`src/rtl/serial_alu_ext.sv`:
```
// Bit-serial ALU: one extender/full-adder slice reused over WIDTH cycles, LSB first.
// Produces a WIDTH-bit arithmetic or logic result plus carry/overflow/zero flags.
module serial_alu_ext #(
   parameter int WIDTH = 8
) (
   input  logic             clk,
   input  logic             rst,
   input  logic             start,
   input  logic [WIDTH-1:0] a,
   input  logic [WIDTH-1:0] b,
   input  logic             M,
   input  logic             s1,
   input  logic             s0,
   output logic             busy,
   output logic             done,
   output logic [WIDTH-1:0] result,
   output logic             cout,
   output logic             ovf,
   output logic             zero
);

   // Handshake: start is accepted on a rising edge only while busy=0; busy is high
   // from the following cycle for exactly WIDTH cycles; done pulses for one cycle
   // when result/flags update, and start may be accepted in that same cycle.

   localparam int CW = $clog2(WIDTH);
   localparam logic [CW-1:0] LAST = CW'(WIDTH - 1);

   localparam logic [0:0] IDLE  = 1'b0;
   localparam logic [0:0] SHIFT = 1'b1;

   logic [0:0]       state;
   logic [WIDTH-1:0] a_q;
   logic [WIDTH-1:0] b_q;
   logic [WIDTH-1:0] acc_q;
   logic             m_q;
   logic [1:0]       sel_q;
   logic             carry_q;
   logic [CW-1:0]    cnt_q;

   logic             x_bit;
   logic             b_bit;
   logic             y_bit;
   logic             sum_bit;
   logic             carry_nxt;
   logic             carry_init;
   logic [WIDTH-1:0] acc_nxt;

   // Arithmetic modes start with carry 1 for A-B and A+1, 0 otherwise; logic mode never carries.
   assign carry_init = ~M & (s1 ^ s0);

   // Single extender + full-adder slice operating on the current LSB of the operand shifters.
   always_comb begin
      x_bit     = a_q[0];
      b_bit     = b_q[0];
      y_bit     = 1'b0;
      sum_bit   = 1'b0;
      carry_nxt = 1'b0;
      if (m_q) begin
         case (sel_q)
            2'b00:   sum_bit = x_bit & b_bit;
            2'b01:   sum_bit = x_bit | b_bit;
            2'b10:   sum_bit = x_bit ^ b_bit;
            default: sum_bit = ~x_bit;
         endcase
      end else begin
         case (sel_q)
            2'b00:   y_bit = b_bit;
            2'b01:   y_bit = ~b_bit;
            2'b10:   y_bit = 1'b0;
            default: y_bit = 1'b1;
         endcase
         sum_bit   = x_bit ^ y_bit ^ carry_q;
         carry_nxt = (x_bit & y_bit) | (x_bit & carry_q) | (y_bit & carry_q);
      end
   end

   assign acc_nxt = {sum_bit, acc_q[WIDTH-1:1]};

   always_ff @(posedge clk or posedge rst) begin
      if (rst) begin
         state   <= IDLE;
         a_q     <= '0;
         b_q     <= '0;
         acc_q   <= '0;
         m_q     <= 1'b0;
         sel_q   <= 2'b00;
         carry_q <= 1'b0;
         cnt_q   <= '0;
         busy    <= 1'b0;
         done    <= 1'b0;
         result  <= '0;
         cout    <= 1'b0;
         ovf     <= 1'b0;
         zero    <= 1'b0;
      end else begin
         done <= 1'b0;
         case (state)
            IDLE: begin
               if (start) begin
                  a_q     <= a;
                  b_q     <= b;
                  m_q     <= M;
                  sel_q   <= {s1, s0};
                  carry_q <= carry_init;
                  cnt_q   <= '0;
                  busy    <= 1'b1;
                  state   <= SHIFT;
               end
            end
            SHIFT: begin
               a_q     <= a_q >> 1;
               b_q     <= b_q >> 1;
               acc_q   <= acc_nxt;
               carry_q <= carry_nxt;
               if (cnt_q == LAST) begin
                  // carry_q here is the carry into the MSB, carry_nxt the carry out of it.
                  result <= acc_nxt;
                  cout   <= carry_nxt;
                  ovf    <= carry_q ^ carry_nxt;
                  zero   <= (acc_nxt == '0);
                  done   <= 1'b1;
                  busy   <= 1'b0;
                  cnt_q  <= '0;
                  state  <= IDLE;
               end else begin
                  cnt_q <= cnt_q + 1'b1;
               end
            end
            default: begin
               busy  <= 1'b0;
               state <= IDLE;
            end
         endcase
      end
   end

endmodule

```
`config.mk`:
```
export PLATFORM = ihp-sg13g2
export DESIGN_NAME = serial_alu_ext
export DESIGN_NICKNAME = d
export VERILOG_FILES = /design/src/rtl/serial_alu_ext.sv
export SDC_FILE = /design/constraint.sdc
export NUM_CORES = 1
export LEC_CHECK = 0
export ABC_AREA = 1
export CAP_MARGIN = 20
export CORE_MARGIN = 20
export CORE_UTILIZATION = 50
export CTS_BUF_LIST = sg13g2_buf_4
export CTS_CLUSTER_DIAMETER = 200
export DETAILED_ROUTE_END_ITERATION = 16
export DONT_BUFFER_PORTS = 1
export GPL_TIMING_DRIVEN = 0
export HOLD_SLACK_MARGIN = 0.05
export PLACE_DENSITY = 0.68
export SLEW_MARGIN = 20
export SYNTH_ARGS = -nofsm -noshare
export SYNTH_HDL_FRONTEND = slang
export SYNTH_SLANG_ARGS = --single-unit
```
`constraint.sdc`:
```
create_clock -name clk -period 2.3 [get_ports clk]
set_input_delay 0 -clock clk [delete_from_list [all_inputs] [get_ports clk]]
set_output_delay 0 -clock clk [all_outputs]
set_load 0.005 [all_outputs]
```
==> results of run 1 <==
[metal layers]
metal | up-vias | track usage | wire (µm)
Metal1 | 840 | - | -
Metal2 | 682 | 0.1626 | 3536
Metal3 | 12 | 0.08627 | 2669
Metal4 | 2 | 0 | 45
Metal5 | - | 0 | 24
[worst max-delay path: stages, from the launching register on]
cell and delay, ns:
dfrbpq_1 0.26, inv_4 0.07, nand2_2 0.05, buf_1 0.18, inv_2 0.10, buf_4 0.10
buf_1 0.16, nand2_1 0.06, nand3_1 0.08, dlygate4sd3_1 0.39
[sequential cells by signal, indices dropped and copies added (netlist names)]
register,flops
a_q,8
acc_q,7
b_q,8
busy,1
carry_q,1
cnt_q,3
cout,1
done,1
m_q,1
ovf,1
result,8
sel_q,2
state,1
zero,1
[final timing paths]
check | start | end | slack, ns | cells after the start
worst max-delay path | state | a_q[1] | 0.73 | 9
worst min-delay path | start | b_q[4] | 0.06 | 4
worst max register to register | state | a_q[1] | 0.73 | 9
worst min register to register | b_q[7] | b_q[7] | 0.29 | 2
max in group asynchronous | rst | b_q[4] | 1.87 | 3
min in group asynchronous | rst | zero | 0.08 | 2
[area by class of cell]
| class | instances | area [µm²] | area share |
|---|---|---|---|
| multi-input cells | 150 | 1227 | 0.2893 |
| inverters | 18 | 114.3 | 0.02696 |
| clock buffers | 9 | 130.6 | 0.03081 |
| plain buffers | 8 | 83.46 | 0.01968 |
| clock inverters | 4 | 21.77 | 0.005135 |
| flip-flops and latches | 44 | 2156 | 0.5083 |
| repair buffers | 40 | 508.0 | 0.1198 |
[logic make-up (layout without fill, tap and decap cells)]
family / count (synthesis) / in the layout / synth area share
AO/OA/AOI/OAI: 25 / 25 / 0.06487
XOR/XNOR: 1 / 1 / 0.004055
buffers and inverters: 26 / 79 / 0.05525
flip-flops: 44 / 44 / 0.6021
multiplexers: 1 / 1 / 0.005068
AND/OR/NAND/NOR: 123 / 123 / 0.2686
[timing repair]
| item | CTS | global route |
|---|---|---|
| endpoints found under the setup margin | 0 | 0 |
| gates resized for setup | 0 | 0 |
| hold buffers | 24 | 0 |
| endpoints found under the hold margin | 20 | 0 |
[cell usage after synthesis, types with 2 or more instances]
library cell  count
buf_2             2
nand3_1          23
nand2_2           2
a21oi_1           6
nor2_1           13
nand2_1          81
dfrbpq_1         44
inv_4             2
o21ai_1          17
inv_1            13
buf_1             3
inv_2             3
buf_4             3
[through the flow]
step / std cells / setup WS (ns) / power [mW]
2_1_floorplan: 220 / 1.324 / 1.947
3_3_place_gp: 220 / 1.064 / 2.061
3_5_place_dp: 236 / 1.129 / 2.098
4_1_cts: 273 / 0.7535 / 2.475
5_1_grt: 273 / 0.5955 / 2.596
6_report: 273 / 0.7323 / 2.454
[report_power, final]
part | switching (mW) | internal (mW)
combinational | 0.289 | 0.247
sequential | 0.132 | 1.47
clock | 0.165 | 0.149
==> flow_metrics.py, run 1 <==
metrics = {
    "global_routing": {
        "grt_pass1_wl_mm": 10.20,
        "gr-total-overflow": 0,
        "track_usage": 0.05978,
        "grt_pass1_vias": 1627,
        "antenna_found_initial": 0,
        "grt_max_degree": 9,
    },
    "floorplan": {
        "initial_core_util": 0.5369,
        "die-height_um": 124.6,
        "rows": 21,
        "coreArea_mm2": 0.006668,
        "die_x_um": 124.6,
        "dieArea_mm2": 0.01553,
        "floorplan.io_pins": 35,
        "num_tap_cells": 0,
    },
    "status": {
        "status": "complete, no violations",
    },
    "layout": {
        "final_cell_mix": "nand2_1, dfrbpq_1, dlygate4sd3_1",
        "layout_commonest_cell": "nand2_1",
        "drive_above_1_share": 0.08059,
        "postLayoutCellArea_mm2": 0.004240,
        "post-route-util": 0.6359,
        "area_growth_pct": 18.45,
        "diodes": 0,
        "num-fill-cells": 321,
        "nets": 293,
    },
    "timing": {
        "slew_headroom": 0.9036,
        "skew_ns": 0.004277,
        "max_freq_mhz": 637.9,
        "whs_ns": 0.06299,
        "drv_fanout": 0,
        "layout_min_cycle_time_ns": 1.568,
        "rsz0062_at_grt": "no",
        "worst_pin_slew_ns": 0.2416,
        "hold_violations": 0,
        "drv_slew": 0,
        "setup_tns_ns": 0,
        "post-route-period-util": 0.6816,
        "finalSetupViolations": 0,
    },
    "clock_network": {
        "cts_setup_buffers": 0,
        "clk_pin_slew_ns": 0.04,
        "numClockSinks": 44,
        "cts_max_level": 3,
        "clk_latency_ns": 0.23,
        "clockBufferDepth": 2,
        "clock-root-buffer": "buf_4",
        "cts_tree": "done",
        "cts_buffers": 9,
    },
    "critical_path": {
        "end_kind": "flop",
        "start_kind": "flop",
        "crit_arrival_ns": 1.68,
        "worstPathMaxFanout": 8,
        "critPathKind": "reg2reg",
        "crit_required_ns": 2.42,
    },
    "logic_synthesis": {
        "yosysTopAreaCell": "dfrbpq_1",
        "yosysSeqAreaShare": 0.6021,
        "ys_types": 21,
        "syn-num-nets": 242,
        "synth_ff_type": "dfrbpq_1",
        "synthCells": 220,
        "post_synth_main_area_contributors": "dfrbpq_1, nand2_1, nand3_1",
        "yosysTopAreaCellShare": 0.6021,
        "yosys_register_bits": 44,
        "avgSynthCellArea_um2": 16.27,
        "synth_area_mm2": 0.003580,
        "synth_warnings": 1,
    },
    "placed_design": {
        "gp_congestion": 0.4910,
        "dpl_cell_area_mm2": 0.003696,
        "port_buffers": 0,
        "dpl.hpwl_mm": 4.598,
    },
    "power_and_ir_drop": {
        "powerDensity_mw_per_mm2": 578.8,
        "ir_worst_vdd_v": 0.006952,
        "leakagePower_nw": 179.7,
    },
    "min_path": {
        "hold_path.class": "in2reg",
    },
    "route": {
        "vias_per_cell": 5.626,
        "drtIter0Drc": 62,
        "drcViolationCount": 0,
        "vias": 1536,
        "first_pass_iters": 4,
        "wl_per_cell_um": 22.99,
        "ant_nets": 0,
        "drt_wl_total_mm": 6.275,
    },
    "flow_run": {
        "drv_cap": 0,
    },
}
Power figures use the tool's default switching activity.
==> inputs of run 2 (changes only) <==
--- a/config.mk
+++ b/config.mk
@@ -15,7 +15,7 @@
 export DONT_BUFFER_PORTS = 1
 export GPL_TIMING_DRIVEN = 0
 export HOLD_SLACK_MARGIN = 0.05
-export PLACE_DENSITY = 0.68
+export PLACE_DENSITY = 0.71
 export SLEW_MARGIN = 20
 export SYNTH_ARGS = -nofsm -noshare
 export SYNTH_HDL_FRONTEND = slang
==> constraint.sdc (replaced) <==
create_clock -name clk -period 1.3 [get_ports clk]
set_input_delay 0 -clock clk [delete_from_list [all_inputs] [get_ports clk]]
set_output_delay 0 -clock clk [all_outputs]
set_load 0.005 [all_outputs]
==> run 2 against run 1 <==
Effect of this change:
- design area down 0.94%
- register-to-register slack worse by 0.61 ns
- sequential cell count unchanged
- global-route usage down 0.31 points
- critical path depth unchanged
- maximum frequency up 33%
- utilization down 0.60 points
- non-clock buffer count down 2
==> flow_metrics.py, run 2 (same netlist as run 1, synthesis figures left out) <==
metrics = {
    "status": {
        "status": "complete, no violations",
    },
    "route": {
        "drt_wl_total_mm": 5.998,
        "vias": 1531,
        "wl_per_cell_um": 22.13,
        "drcViolationCount": 0,
        "ant_nets": 0,
        "first_pass_iters": 4,
        "drtIter0Drc": 55,
        "vias_per_cell": 5.649,
    },
    "floorplan": {
        "coreArea_mm2": 0.006668,
        "num_tap_cells": 0,
        "floorplan.io_pins": 35,
        "dieArea_mm2": 0.01553,
        "rows": 21,
        "die_x_um": 124.6,
        "initial_core_util": 0.5369,
        "die-height_um": 124.6,
    },
    "global_routing": {
        "grt_pass1_wl_mm": 9.792,
        "track_usage": 0.05672,
        "grt_pass1_vias": 1655,
        "antenna_found_initial": 0,
        "gr-total-overflow": 0,
        "grt_max_degree": 9,
    },
    "layout": {
        "diodes": 0,
        "drive_above_1_share": 0.08487,
        "area_growth_pct": 17.33,
        "multi_input_area_mm2": 0.001227,
        "layout_commonest_cell": "nand2_1",
        "num-fill-cells": 350,
        "post-route-util": 0.6299,
        "final_cell_mix": "nand2_1, dfrbpq_1, nand3_1",
        "seqCellArea_mm2": 0.002156,
        "nets": 291,
        "top_regs": "a_q x8, b_q x8, result x8",
        "layoutNonFillerInstCount": 271,
    },
    "critical_path": {
        "end_kind": "flop",
        "start_kind": "flop",
        "r2r_end": "result[3]",
        "r2r_start": "cnt_q[0]",
        "worstSetupEndpoint": "result[3]",
        "crit_required_ns": 1.40,
        "worstPathMaxFanout": 8,
        "ff2ff_path_depth": 9,
        "critPathKind": "reg2reg",
        "r2r_setup_slack_ns": 0.12,
        "crit_arrival_ns": 1.27,
        "cp-startpoint": "cnt_q[0]",
    },
    "timing": {
        "finalSetupViolations": 0,
        "drv_fanout": 0,
        "skew_ns": 0.009365,
        "drv_slew": 0,
        "post-route-period-util": 0.9039,
        "rsz0062_at_grt": "no",
        "finalWorstSetupSlack_ns": 0.1249,
        "hold_violations": 0,
        "worst_pin_slew_ns": 0.2410,
        "setup_tns_ns": 0,
        "slew_headroom": 0.9039,
        "whs_ns": 0.2022,
        "max_freq_mhz": 851.0,
        "layout_min_cycle_time_ns": 1.175,
    },
    "clock_network": {
        "cts_max_level": 3,
        "clock-root-buffer": "buf_4",
        "clk_pin_slew_ns": 0.04,
        "clockBufferDepth": 2,
        "cts_setup_buffers": 0,
        "cts_tree": "done",
        "numClockSinks": 44,
        "cts_buffers": 9,
        "clk_latency_ns": 0.24,
    },
    "power_and_ir_drop": {
        "powerDensity_mw_per_mm2": 1016,
        "leakagePower_nw": 176.3,
        "ir_worst_vdd_v": 0.01142,
    },
    "placed_design": {
        "gp_congestion": 0.4931,
        "dpl_worst_slack_ns": 0.1161,
        "port_buffers": 0,
        "dpl.hpwl_mm": 4.431,
        "dpl.cell_count": 237,
    },
    "min_path": {
        "hold_path.class": "in2async",
    },
    "flow_run": {
        "drv_cap": 0,
    },
}
## run 2: changes by cell type in the layout (fill, tap and decap cells not counted), sizes merged
| cell | before | now |
|---|---|---|
| buf | 33 | 34 |
| dlygate4sd3 | 24 | 21 |
## run 2: worst max-delay path, cell delays in order (launching register included)
cell and delay (ns):
dfrbpq_1 0.21, nand2_2 0.05, inv_2 0.04, nand3_1 0.05
buf_4 0.10, buf_1 0.17, buf_4 0.15, buf_1 0.16
nand2_1 0.08, o21ai_1 0.05
## run 2: report_power, final
| group | switching (mW) | total (mW) | internal [mW] |
|---|---|---|---|
| registers | 0.230 | 2.83 | 2.60 |
| clock network | 0.304 | 0.567 | 0.264 |
| logic | 0.490 | 0.868 | 0.377 |
## run 2: stage by stage
step	instance area [µm²]	power (mW)
after floorplan	3580	3.445
after global placement	3580	3.640
after detailed placement	3703	3.699
after CTS	4199	4.303
after global routing	4200	4.515
final	4200	4.269
## run 2: per-layer routing
metal	wire length, µm	GRT usage
Metal4	30	0
Metal5	0	0
Metal2	3207	0.1436
Metal3	2760	0.08992
## run 2: cell type report
cell class | count | share of cell area
inverters | 18 | 0.02721
flip-flops and latches | 44 | 0.5132
clock buffers | 9 | 0.03110
repair buffers | 38 | 0.1114
clock inverters | 4 | 0.005184
multi-input cells | 150 | 0.2920
plain buffers | 8 | 0.01987
## run 2: worst min path at each step
stage / end
after detailed placement: a_q[7]
after global placement: b_q[7]
after floorplan: a_q[7]
final: result[1]
after global routing: result[1]
after CTS: result[1]
## run 2: repair_timing
action | CTS | global route
endpoints found under the hold margin | 21 | 0
resized for setup | 0 | 1
setup endpoints to repair | 0 | 1
hold buffers | 21 | 0
